<file path="src/rtl/invcb_pipe.sv">
// invcb_pipe: 5-stage inverse skin-tone Cb transform with valid/ready stall.
// Optional saturation event counter built only when INVCB_SAT_CNT_EN is defined.
module invcb_pipe #(
  parameter int TRANS_W   = 16,
  parameter int FRAC_W    = 6,
  parameter int K_L       = 125,
  parameter int K_H       = 188,
  parameter int MEAN_KH   = 6912,
  parameter int RECIP_WCB = 1395
) (
  input  logic                      clk,
  input  logic                      rst_n,
  input  logic                      in_valid,
  output logic                      in_ready,
  input  logic [7:0]                Y,
  input  logic signed [TRANS_W-1:0] transcb,
  output logic                      out_valid,
  input  logic                      out_ready,
  output logic [7:0]                Cb,
  output logic [15:0]               sat_count
);
  localparam int LUT_W     = FRAC_W + 8;
  localparam int D_W       = TRANS_W + 1;
  localparam int P_W       = D_W + LUT_W + 1;
  localparam int Q_W       = P_W + 13;
  localparam int Y_MIN     = 16;
  localparam int Y_MAX     = 235;
  localparam int MEAN_SPAN = 10 << FRAC_W;
  localparam int WL_BASE   = 23 << FRAC_W;
  localparam int WH_BASE   = 14 << FRAC_W;
  localparam int WL_SLOPE  = ((2397 << FRAC_W) + 50) / 100;
  localparam int WH_SLOPE  = ((3297 << FRAC_W) + 50) / 100;
  localparam int W_CB_Q    = ((4697 << FRAC_W) + 50) / 100;
  localparam logic [7:0] KL8 = 8'(K_L);
  localparam logic [7:0] KH8 = 8'(K_H);
  // Luma outside the nominal video range reuses the end-point LUT entries.
  function automatic int clamp_y(input logic [7:0] y);
    return (int'(y) < Y_MIN) ? Y_MIN : (int'(y) > Y_MAX) ? Y_MAX : int'(y);
  endfunction
  function automatic logic [LUT_W-1:0] mean_lut(input logic [7:0] y);
    int yc;
    yc = clamp_y(y);
    return LUT_W'(yc < K_L ? MEAN_KH + ((K_L - yc) * MEAN_SPAN + (K_L - Y_MIN) / 2) / (K_L - Y_MIN)
                : yc > K_H ? MEAN_KH + ((yc - K_H) * MEAN_SPAN + (Y_MAX - K_H) / 2) / (Y_MAX - K_H)
                : MEAN_KH);
  endfunction
  function automatic logic [LUT_W-1:0] width_lut(input logic [7:0] y);
    int yc;
    yc = clamp_y(y);
    return LUT_W'(yc < K_L ? WL_BASE + ((yc - Y_MIN) * WL_SLOPE + (K_L - Y_MIN) / 2) / (K_L - Y_MIN)
                : yc > K_H ? WH_BASE + ((Y_MAX - yc) * WH_SLOPE + (Y_MAX - K_H) / 2) / (Y_MAX - K_H)
                : W_CB_Q);
  endfunction
  logic                      en;
  logic                      v0, v1, v2, v3;
  logic [7:0]                y0;
  logic signed [TRANS_W-1:0] t0, t1, t2;
  logic                      byp0, byp1, byp2;
  logic signed [D_W-1:0]     d1;
  logic [LUT_W-1:0]          w1, m1, m2;
  logic signed [P_W-1:0]     prod2, p2;
  logic signed [Q_W-1:0]     prod3, q3_n, q3, rr;
  logic                      lo, hi;
  logic [7:0]                cb_n;
  assign en       = ~(out_valid & ~out_ready);
  assign in_ready = en;
  assign byp0     = (y0 >= KL8) && (y0 <= KH8);
  assign prod2    = P_W'(d1) * P_W'($signed({1'b0, w1}));
  assign prod3    = Q_W'(p2) * Q_W'(RECIP_WCB);
  assign q3_n     = byp2 ? Q_W'(t2) : (prod3 >>> 16) + Q_W'($signed({1'b0, m2}));
  assign rr       = (q3 + Q_W'(2 ** (FRAC_W - 1))) >>> FRAC_W;
  assign lo       = rr[Q_W-1];
  assign hi       = !rr[Q_W-1] && |rr[Q_W-2:8];
  assign cb_n     = lo ? 8'd0 : hi ? 8'd255 : rr[7:0];
  always_ff @(posedge clk or negedge rst_n) begin
    if (!rst_n) begin
      v0 <= 1'b0; v1 <= 1'b0; v2 <= 1'b0; v3 <= 1'b0; out_valid <= 1'b0;
      y0 <= '0; t0 <= '0; t1 <= '0; t2 <= '0;
      byp1 <= 1'b0; byp2 <= 1'b0;
      d1 <= '0; w1 <= '0; m1 <= '0; m2 <= '0;
      p2 <= '0; q3 <= '0; Cb <= '0;
    end else if (en) begin
      v0 <= in_valid;
      y0 <= Y;
      t0 <= transcb;
      v1 <= v0;
      byp1 <= byp0;
      t1 <= t0;
      d1 <= D_W'(t0) - D_W'(MEAN_KH);
      w1 <= width_lut(y0);
      m1 <= mean_lut(y0);
      v2 <= v1;
      byp2 <= byp1;
      t2 <= t1;
      p2 <= prod2 >>> FRAC_W;
      m2 <= m1;
      v3 <= v2;
      q3 <= q3_n;
      out_valid <= v3;
      Cb <= cb_n;
    end
  end
`ifdef INVCB_SAT_CNT_EN
  logic sat4;
  always_ff @(posedge clk or negedge rst_n) begin
    if (!rst_n) begin
      sat4 <= 1'b0;
      sat_count <= '0;
    end else begin
      if (en) sat4 <= lo | hi;
      if (out_valid && out_ready && sat4 && sat_count != 16'hFFFF) sat_count <= sat_count + 16'd1;
    end
  end
`else
  assign sat_count = '0;
`endif
endmodule

</file>
<file path="config.mk">
export PLATFORM = asap7
export DESIGN_NAME = invcb_pipe
export DESIGN_NICKNAME = d
export VERILOG_FILES = /design/src/rtl/invcb_pipe.sv
export SDC_FILE = /design/constraint.sdc
export NUM_CORES = 2
export LEC_CHECK = 0
export CORE_MARGIN = 1
export CORE_UTILIZATION = 40
export CORNER = BC
export DETAILED_ROUTE_END_ITERATION = 8
export DONT_BUFFER_PORTS = 1
export MAX_ROUTING_LAYER = M5
export PLACE_DENSITY = 0.62
export SETUP_SLACK_MARGIN = 10.0
export SLEW_MARGIN = 20
export SYNTH_ARGS = -nofsm -noshare
export SYNTH_HDL_FRONTEND = slang
export SYNTH_SLANG_ARGS = --single-unit
</file>
<file path="constraint.sdc">
# times in ps, capacitances in fF
create_clock -name clk -period 1390 [get_ports clk]
set_input_delay 278 -clock clk [delete_from_list [all_inputs] [get_ports clk]]
set_output_delay 278 -clock clk [all_outputs]
set_load 1 [all_outputs]
</file>
<file path="asap7_excerpts/config.mk">
# Some lines of asap7/config.mk
# A value set with ?= is a default, which the design's own settings replace.
export DONT_USE_CELLS          = *x1p*_ASAP7* *xp*_ASAP7*
export DONT_USE_CELLS          += SDF* ICG*
export MIN_ROUTING_LAYER       ?= M2
export MIN_CLK_ROUTING_LAYER   ?= M4
export MAX_ROUTING_LAYER       ?= M7
</file>
<file path="asap7_excerpts/tech.lef">
# Some lines of asap7/lef/asap7_tech_1x_201209.lef
LAYER M2
  TYPE ROUTING ;
  DIRECTION HORIZONTAL ;
  WIDTH 0.018 ;
  PITCH 0.045 0.036 ;
END M2
LAYER M3
  TYPE ROUTING ;
  DIRECTION VERTICAL ;
  PITCH 0.036 ;
  WIDTH 0.018 ;
END M3
LAYER M4
  TYPE ROUTING ;
  DIRECTION HORIZONTAL ;
  PITCH 0.048 ;
  WIDTH 0.024 ;
END M4
LAYER M5
  TYPE ROUTING ;
  DIRECTION VERTICAL ;
  PITCH 0.048 ;
  WIDTH 0.024 ;
END M5
LAYER M6
  TYPE ROUTING ;
  DIRECTION HORIZONTAL ;
  PITCH 0.064 ;
  WIDTH 0.032 ;
END M6
LAYER M7
  TYPE ROUTING ;
  DIRECTION VERTICAL ;
  PITCH 0.064 ;
  WIDTH 0.032 ;
  TYPE ROUTING ;
  DIRECTION VERTICAL ;
END M7
# Some lines of asap7/lef/asap7sc7p5t_28_R_1x_220121a.lef
SITE asap7sc7p5t
  CLASS CORE ;
  SIZE 0.054 BY 0.270 ;
END asap7sc7p5t
</file>
<file path="asap7_excerpts/setRC.tcl">
# Some lines of asap7/setRC.tcl
# Resistance in kohm and capacitance in fF, per um of wire. Final timing uses extracted values instead.
set_layer_rc -layer M2 -resistance 4.62311E-02 -capacitance 1.84542E-01
set_layer_rc -layer M3 -resistance 3.63251E-02 -capacitance 1.53955E-01
set_layer_rc -layer M4 -resistance 2.03083E-02 -capacitance 1.89434E-01
set_layer_rc -layer M5 -resistance 1.93005E-02 -capacitance 1.71593E-01
set_layer_rc -layer M6 -resistance 1.18619E-02 -capacitance 1.76146E-01
set_layer_rc -layer M7 -resistance 1.25311E-02 -capacitance 1.47030E-01
set_wire_rc -signal -resistance 3.23151E-02 -capacitance 1.73323E-01
set_wire_rc -clock -resistance 5.13971E-02 -capacitance 1.44549E-01
</file>
<file path="asap7_excerpts/cells.lib">
/* Parts of the Liberty data used for synthesis and timing (excerpt, values as in the source).
   Cells: for some kinds of gate, the type with the most total area after synthesis. Some cells of
   the worst setup path after layout are included. Some of that path's arcs have their delay table,
   in full. Of an arc's conditions, only those that set its delay on the path are kept. Further
   tables are examples, with their first few index points only. All files have the units and
   conditions of the first. Other cells, attributes and tables are omitted. */
/* asap7/lib/NLDM/asap7sc7p5t_OA_RVT_FF_nldm_211120.lib.gz */
library (asap7sc7p5t_OA_RVT_FF_nldm_211120) {
  delay_model : table_lookup;
  capacitive_load_unit (1,ff);
  leakage_power_unit : "1pW";
  time_unit : "1ps";
  voltage_unit : "1V";
  nom_temperature : 0;
  nom_voltage : 0.77;
  operating_conditions (PVT_0P77V_0C) {
    process : 1;
    temperature : 0;
    voltage : 0.77;
  }
  lu_table_template (delay_template_7x7_x1) {
    variable_1 : input_net_transition;
    variable_2 : total_output_net_capacitance;
  }
  cell (OA221x2_ASAP7_75t_R) {
    area : 0.23328;
    pin (Y) {
      direction : output;
      function : "(A1 * B1 * C) + (A1 * B2 * C) + (A2 * B1 * C) + (A2 * B2 * C)";
      timing () {
        related_pin : "A1";
        timing_sense : positive_unate;
        timing_type : combinational;
        when : "(!A2 * B1 * B2 * C)";
        cell_fall (delay_template_7x7_x1) {
          index_1 ("5, 10, 20, 40, 80, 160, 320");
          index_2 ("1.44, 2.88, 5.76, 11.52, 23.04, 46.08, 92.16");
          values ( \
            "26.4125, 29.2286, 33.7396, 41.3719, 55.2524, 82.258, 135.931", \
            "27.4398, 30.2446, 34.7595, 42.3926, 56.3062, 83.3225, 136.99", \
            "29.664, 32.4743, 36.9942, 44.6356, 58.5588, 85.5694, 139.231", \
            "34.3111, 37.153, 41.68, 49.3185, 63.2487, 90.2456, 143.899", \
            "41.6558, 44.6265, 49.2927, 57.0279, 71.0315, 98.1069, 151.767", \
            "54.0184, 57.1874, 62.0614, 69.9643, 84.1019, 111.196, 164.925", \
            "73.7243, 77.1869, 82.4126, 90.646, 105.003, 132.138, 185.897" \
          );
        }
      }
    }
    pin (A1) {
      direction : input;
      capacitance : 0.961795;
    }
    pin (A2) {
      direction : input;
      capacitance : 1.02501;
    }
    pin (B1) {
      direction : input;
      capacitance : 0.942725;
    }
    pin (B2) {
      direction : input;
      capacitance : 1.00898;
    }
    pin (C) {
      direction : input;
      capacitance : 0.985599;
    }
  }
}
/* asap7/lib/NLDM/asap7sc7p5t_SIMPLE_RVT_FF_nldm_211120.lib.gz */
library (asap7sc7p5t_SIMPLE_RVT_FF_nldm_250407) {
  lu_table_template (delay_template_7x7) {
    variable_1 : input_net_transition;
    variable_2 : total_output_net_capacitance;
  }
  power_lut_template (power_template_7x7) {
    variable_1 : input_transition_time;
    variable_2 : total_output_net_capacitance;
  }
  cell (AND2x4_ASAP7_75t_R) {
    area : 0.1458;
    pin (Y) {
      direction : output;
      function : "(A * B)";
      timing () {
        related_pin : "B";
        timing_sense : positive_unate;
        timing_type : combinational;
        cell_fall (delay_template_7x7) {
          index_1 ("5, 10, 20, 40, 80, 160, 320");
          index_2 ("2.88, 5.76, 11.52, 23.04, 46.08, 92.16, 184.32");
          values ( \
            "13.4097, 15.6306, 19.4285, 26.3921, 39.9107, 66.7914, 120.504", \
            "15.0591, 17.2763, 21.0805, 28.056, 41.5883, 68.4676, 122.182", \
            "18.1853, 20.4022, 24.2237, 31.2055, 44.7275, 71.606, 125.311", \
            "22.8465, 25.1844, 29.1194, 36.151, 49.6807, 76.5876, 130.276", \
            "29.4255, 31.9446, 36.0334, 43.1891, 56.745, 83.6354, 137.277", \
            "38.9114, 41.6978, 46.0951, 53.4062, 66.9431, 93.8218, 147.538", \
            "52.9285, 56.0654, 60.989, 68.76, 82.4156, 109.209, 162.919" \
          );
        }
      }
    }
    pin (A) {
      direction : input;
      capacitance : 1.12829;
    }
    pin (B) {
      direction : input;
      capacitance : 1.0873;
    }
  }
  cell (FAx1_ASAP7_75t_R) {
    area : 0.20412;
    cell_leakage_power : 145.43;
    leakage_power () {
      value : 145.43;
    }
    pin (CON) {
      direction : output;
      function : "(!A * !B) + (!A * !CI) + (!B * !CI)";
      internal_power () {
        related_pin : "CI";
        rise_power (power_template_7x7) {
          index_1 ("5, 10, 20");
          index_2 ("0.72, 1.44, 2.88");
          values ( \
            "0.563796, 0.567679, 0.570539", \
            "0.555499, 0.561588, 0.566847", \
            "0.542444, 0.551325, 0.55994" \
          );
        }
      }
    }
    pin (SN) {
      direction : output;
      function : "(A * B * !CI) + (A * !B * CI) + (!A * B * CI) + (!A * !B * !CI)";
    }
    pin (A) {
      direction : input;
      capacitance : 2.04328;
    }
    pin (B) {
      direction : input;
      capacitance : 2.24198;
    }
    pin (CI) {
      direction : input;
      capacitance : 1.65129;
    }
  }
  cell (NOR2x1_ASAP7_75t_R) {
    area : 0.08748;
    cell_leakage_power : 45.8729;
    leakage_power () {
      value : 45.8729;
    }
    pin (Y) {
      direction : output;
      function : "(!A * !B)";
    }
    pin (A) {
      direction : input;
      capacitance : 1.08944;
    }
    pin (B) {
      direction : input;
      capacitance : 1.10419;
    }
  }
  cell (OR3x1_ASAP7_75t_R) {
    area : 0.08748;
    pin (Y) {
      direction : output;
      function : "(A) + (B) + (C)";
      timing () {
        related_pin : "B";
        timing_sense : positive_unate;
        timing_type : combinational;
        cell_fall (delay_template_7x7) {
          index_1 ("5, 10, 20, 40, 80, 160, 320");
          index_2 ("0.72, 1.44, 2.88, 5.76, 11.52, 23.04, 46.08");
          values ( \
            "19.2169, 21.7814, 26.0397, 33.4254, 47.1044, 73.8192, 127.044", \
            "20.2748, 22.8326, 27.0857, 34.4821, 48.1633, 74.8882, 128.115", \
            "22.4748, 25.0305, 29.2927, 36.6892, 50.3726, 77.0935, 130.352", \
            "25.9875, 28.6273, 33.0291, 40.5594, 54.3197, 81.0686, 134.302", \
            "31.447, 34.216, 38.7115, 46.3394, 60.2711, 87.1582, 140.417", \
            "40.3625, 43.3191, 47.9924, 55.8124, 69.782, 96.7108, 150.181", \
            "54.7927, 58.0733, 63.2417, 71.4313, 85.6963, 112.686, 165.906" \
          );
        }
      }
    }
    pin (A) {
      direction : input;
      capacitance : 0.653695;
    }
    pin (B) {
      direction : input;
      capacitance : 0.613187;
    }
    pin (C) {
      direction : input;
      capacitance : 0.646268;
    }
  }
  cell (XNOR2x2_ASAP7_75t_R) {
    area : 0.16038;
    cell_leakage_power : 154.365;
    leakage_power () {
      value : 154.365;
    }
    pin (Y) {
      direction : output;
      function : "(A * B) + (!A * !B)";
    }
    pin (A) {
      direction : input;
      capacitance : 1.08224;
    }
    pin (B) {
      direction : input;
      capacitance : 1.01434;
    }
  }
}
/* asap7/lib/NLDM/asap7sc7p5t_SEQ_RVT_FF_nldm_220123.lib */
library (asap7sc7p5t_SEQ_RVT_FF_nldm_220123) {
  power_lut_template (passive_power_template_7x1) {
    variable_1 : input_transition_time;
  }
  cell (DFFASRHQNx1_ASAP7_75t_R) {
    area : 0.37908;
    leakage_power () {
      value : 190.671;
    }
    pin (QN) {
      direction : output;
      function : "IQN";
    }
    pin (CLK) {
      direction : input;
      capacitance : 0.503152;
      internal_power () {
        when : "(!D * !RESETN * !SETN * !QN)";
        rise_power (passive_power_template_7x1) {
          index_1 ("5, 10");
          values ( \
            "0.3345, 0.32966" \
          );
        }
      }
    }
    pin (D) {
      direction : input;
      capacitance : 0.623429;
    }
    pin (RESETN) {
      direction : input;
      capacitance : 0.802909;
    }
    pin (SETN) {
      direction : input;
      capacitance : 1.16446;
    }
    ff (IQN,IQNN) {
      clear : "!SETN";
      clocked_on : "CLK";
      next_state : "!D";
      preset : "!RESETN";
    }
  }
}
</file>
-- Cells and area after synthesis, for the excerpt's cell types
- instances and area (library cell ; number ; area of all instances (sq um)):
    FAx1 ; 359 ; 73.279
    DFFASRHQNx1 ; 153 ; 57.999
    XNOR2x2 ; 341 ; 54.690
    NOR2x1 ; 380 ; 33.242
    OR3x1 ; 148 ; 12.947
    OA221x2 ; 2 ; 0.467
    types not in the excerpt (48) ; 3082 ; 298.190
    total ; 4465 ; 530.814

-- Slew, load and delay along the final worst setup path
Extracted parasitics: loads include the wires, and delays are computed at the effective capacitance, not at the whole load.
- path type: reg-to-reg
- launch clock arrival: 73.2 ps
- arcs (library cell ; pins ; edge in and out ; input wire delay (ps) ; slew at the input (ps) ; fanout ; output load (fF) ; cell delay (ps) ; output arrival (ps)):
    DFFASRHQNx1 ; CLK to QN ; rise to fall ; 0.0 ; 17.3 ; 2 ; 2.14 ; 47.0 ; 120.2
    BUFx6f ; A to Y ; fall to fall ; 0.1 ; 23.4 ; 8 ; 8.96 ; 19.5 ; 139.8
    BUFx6f ; A to Y ; fall to fall ; 2.3 ; 14.3 ; 7 ; 6.96 ; 16.7 ; 158.7
    OR3x1 ; B to Y ; fall to fall ; 0.6 ; 10.0 ; 2 ; 2.26 ; 25.2 ; 184.5
    OA21x2 ; A1 to Y ; fall to fall ; 0.1 ; 16.6 ; 3 ; 2.97 ; 22.0 ; 206.6
    OR2x2 ; B to Y ; fall to fall ; 0.2 ; 12.1 ; 2 ; 2.93 ; 20.8 ; 227.6
    BUFx6f ; A to Y ; fall to fall ; 0.1 ; 11.9 ; 12 ; 16.59 ; 18.3 ; 246.1
    FAx1 ; A to SN ; fall to fall ; 3.4 ; 22.1 ; 2 ; 1.67 ; 42.9 ; 292.4
    BUFx3 ; A to Y ; fall to fall ; 0.1 ; 38.1 ; 5 ; 5.91 ; 25.4 ; 317.8
    OAI21x1 ; B to Y ; fall to rise ; 0.6 ; 14.6 ; 1 ; 0.76 ; 6.6 ; 325.0
    OA21x2 ; B to Y ; rise to rise ; 0.1 ; 14.2 ; 1 ; 0.75 ; 16.7 ; 341.8
    OA21x2 ; A2 to Y ; rise to rise ; 0.1 ; 7.7 ; 1 ; 1.28 ; 15.7 ; 357.5
    (+37 left out) ; - ; - ; - ; - ; - ; - ; - ; -
    AND3x1 ; B to Y ; rise to rise ; 0.1 ; 9.9 ; 2 ; 2.05 ; 22.1 ; 1229.9
    AOI21x1 ; A2 to Y ; rise to fall ; 0.2 ; 17.1 ; 2 ; 1.31 ; 9.3 ; 1239.3
    BUFx3 ; A to Y ; fall to fall ; 0.1 ; 13.6 ; 4 ; 3.02 ; 16.5 ; 1256.0
    OR3x1 ; B to Y ; fall to fall ; 0.3 ; 8.7 ; 1 ; 1.29 ; 22.0 ; 1278.3
    AO31x2 ; A3 to Y ; fall to fall ; 0.1 ; 12.4 ; 3 ; 3.08 ; 19.1 ; 1297.5
    AO31x2 ; A2 to Y ; fall to fall ; 0.3 ; 11.1 ; 2 ; 1.84 ; 16.0 ; 1313.8
    AND2x4 ; B to Y ; fall to fall ; 0.1 ; 8.1 ; 6 ; 5.74 ; 16.3 ; 1330.2
    OA211x2 ; B to Y ; fall to fall ; 0.7 ; 11.5 ; 1 ; 0.81 ; 26.4 ; 1357.3
    OR3x1 ; A to Y ; fall to fall ; 0.1 ; 9.5 ; 2 ; 2.44 ; 24.5 ; 1381.9
    OA221x2 ; A1 to Y ; fall to fall ; 0.1 ; 17.4 ; 1 ; 0.72 ; 27.7 ; 1409.7
    OA211x2 ; A2 to Y ; fall to fall ; 0.1 ; 8.1 ; 1 ; 1.31 ; 22.8 ; 1432.5
    OA31x2 ; A2 to Y ; fall to fall ; 0.2 ; 10.8 ; 1 ; 0.67 ; 16.8 ; 1449.5
- data arrival time: 1449.5 ps
- data required time: 1440.6 ps
- path slack: -9.0 ps

==> run_results.csv <==
group,metric,value,unit
outcome,violations,"slew limit, setup timing",
drt,vias_per_cell,7.44,
floorplanning,design.core.area,1320,µm²
finish,multi_input_area,433,µm²
setup_path,worst_setup_path_end_kind,"register",
floorplanning,die_area,1480,µm²
synthesis,ys_seq_area_share,10.9,%
job,maxCapViolCount,0,
setup_path,crit_path_max_incr_delay,47,ps
setup_path,arrival,1450,ps
setup_path,required,1441,ps
synthesis,synthArstFlopShare,100,%
drt,first_iter_violations,928,
clock_tree,clock_path_buffers,2,
setup_path,r2r_slack,-9,ps
sta,finalSetupViolations,1,
drt,wl_per_cell,2.15,µm
hold_path,hold_depth,1,
floorplanning,die_h,38.4,µm
synthesis,syn_inst,4465,
floorplanning,start_util,40.3,%
finish,area_growth,11.6,%
setup_path,cp_slowest_cell,"DFFASRHQNx1",
clock_tree,cts_max_level,4,
synthesis,ys_types,54,
finish,layout-drive-gt1-share,39.7,%
drt,drc,0,
sta,fmax,715,MHz
clock_tree,numCtsBuffers,17,
clock_tree,clkTransAtPathRegs,17,ps
placement,globalplace.congestion,0.667,
sta,maxSlewHeadroom,-6.82,%
synthesis,syn_area,531,µm²
synthesis,avgSynthCellArea,0.119,µm²
clock_tree,clk_latency,73,ps
drt,drt_pre_antenna_iters,4,
sta,finalMaxSlewViolations,19,
sta,setup_ws,-8.99,ps
clock_tree,cts-root-buf,"BUFx8",
clock_tree,cts_tree,"done",
synthesis,ys_warn_count,1,
setup_path,crit-reg2reg-launch,"y0[5]",
floorplanning,pin_count,54,
finish,fill_cells,6784,
placement,port_buffers,0,
setup_path,ff2ff_path_depth,60,
finish,final_common_cell,"INVx1",
clock_tree,cts_sinks,153,
hold_path,min_from,"v2",
grt,track_usage,12.1,%
grt,grt_max_degree,154,
finish,nets,5358,
hold_path,hold_end,"v3",
setup_path,crit_fanout,12,
sta,fin_tns_setup,-8.99,ps
drt,wirelength,11400,µm
sta,finalHoldViolations,0,
hold_path,hold_class,"reg2reg",
sta,layout_min_cycle_time,1399,ps
sta,rsz0062_at_grt,"true",
setup_path,critPathKind,"reg2reg",
setup_path,worstReg2RegEnd,"w1[0]",
floorplanning,rows,134,
synthesis,synth_top_flop_cell,"DFFASRHQNx1",
setup_path,critPathLaunchType,"register",
sta,tightest_slew,342,ps
synthesis,ys_seq_elements,153,
sta,final.setup_skew,20.0,ps
placement,dpl.hpwl,9250,µm
placement,dp_cells,5222,
drt,ant_nets,0,
grt,grt_pass1_vias,36895,
grt,grt_pass1_wl,18500,µm
drt,route.vias.total,39582,
grt,gr-total-overflow,0,
finish,layout_common_cells,"INVx1, BUFx3, NOR2x1",
setup_path,crit_path_frequent_cell,"OR3x1",
finish,finalCoreUtilization,45.0,%
sta,fin_crit_sh,101,%
finish,regArea,58.0,µm²
finish,instances_no_fill,5320,
outcome,outcome,"complete, but fails checks",
placement,pre_cts_ws,-11.7,ps
floorplanning,die_w,38.4,µm
finish,num_antenna_cells,0,
state kept, by name, indices dropped and copies added (netlist names):
register   cells
t1            16
byp2           1
m1            12
m2            12
out_valid      1
y0             8
t0            16
v3             1
t2            11
q3            16
d1             9
v0             1
v2             1
p2            26
v1             1
byp1           1
Cb             8
w1            12
metrics by stage:
| stage | hold WS, ps | cell area, µm² |
|---|---|---|
| after global routing | 35.2 | 593 |
| after global placement | 36.7 | 575 |
| after detailed placement | 37.1 | 575 |
| after CTS | 29.5 | 587 |
| final | 32.4 | 593 |
| after floorplan | 35.6 | 541 |
worst max-delay path by stage:
stage | start | cells past startpoint | slack, ps | endpoint
finish | y0[5] | 60 | -9 | w1[0]
global route | y0[7] | 59 | -44 | w1[0]
CTS | y0[6] | 58 | 10 | w1[0]
detailed placement | y0[6] | 58 | -12 | w1[0]
global placement | y0[6] | 58 | -4 | w1[0]
floorplan | y0[6] | 57 | -143 | w1[0]
logic make-up after synthesis:
logic type                 count (synthesis)  synth area share, %
buffers and inverters                    809                 8.07
AOI/OAI and AO/OA                       1085                 24.3
xor gates and xnor gates                 490                 14.8
adders and majority gates                479                 16.8
other                                      2               0.0165
and+or+nand+nor                         1447                 25.1
DFF                                      153                 10.9
repair_timing:
item | CTS | global route
resized for setup | 15 | 31
hold buffers | 0 | 0
setup endpoints to repair | 4 | 5
pin swaps | 34 | 43
gates cloned | 0 | 1
setup buffers | 20 | 44
routing by layer:
metal / vias up / GRT usage [%] / routed length [µm]
M1: 15004 / - / -
M2: 22758 / 21.7 / 4330
M3: 1698 / 20.8 / 6180
M4: 122 / 1.24 / 799
M5: 0 / 1.08 / 138
M6: 0 / - / 0
M7: - / - / 0
cell usage after synthesis, types with 5 or more instances:
library cell | number | share of area [%]
AND2x2 | 243 | 4.0
AND3x1 | 132 | 2.2
AND4x1 | 38 | 0.73
AND5x1 | 10 | 0.22
AO211x2 | 24 | 1.1
AO21x1 | 317 | 5.2
AO221x1 | 41 | 1.1
AO22x1 | 31 | 0.77
AO31x2 | 23 | 1.0
AO32x1 | 28 | 0.62
AOI211x1 | 42 | 1.4
AOI21x1 | 114 | 2.5
AOI221x1 | 10 | 0.38
AOI22x1 | 25 | 0.69
BUFx2 | 224 | 3.1
BUFx3 | 7 | 0.12
BUFx6f | 5 | 0.14
DFFASRHQNx1 | 153 | 11
FAx1 | 359 | 14
INVx1 | 571 | 4.7
MAJx2 | 120 | 3.0
NAND2x1 | 241 | 4.0
NAND3x1 | 31 | 0.94
NOR2x1 | 380 | 6.3
NOR3x1 | 26 | 0.79
OA211x2 | 92 | 2.0
OA21x2 | 200 | 3.8
OA222x2 | 5 | 0.16
OA22x2 | 7 | 0.19
OA31x2 | 21 | 0.87
OAI21x1 | 90 | 2.0
OAI22x1 | 8 | 0.22
OR2x2 | 109 | 1.8
OR3x1 | 148 | 2.4
OR4x1 | 68 | 1.3
OR5x1 | 13 | 0.29
XNOR2x2 | 341 | 10
XOR2x2 | 147 | 4.4
worst max-delay path, delay by kind of cell, from the launching register on:
kind,cells,cell delay [ps]
AND/OR/NAND/NOR,19,443
adder cells (fa/ha/maj),4,97
buffers and inverters,8,139
AO/OA/AOI/OAI,25,522
flip-flops,1,47
XOR/XNOR,4,109
cell type report:
cell class	count	share of cell area, %
well taps	336	1.65
clock buffers	18	0.925
tie cells	184	1.36
flip-flops and latches	153	9.79
repair buffers	541	8.36
clock inverters	14	0.630
inverters	572	4.26
multi-input cells	3502	73.0
Power is not shown: default switching activity piles up to over one toggle a cycle in this logic, so the estimate is an artifact.
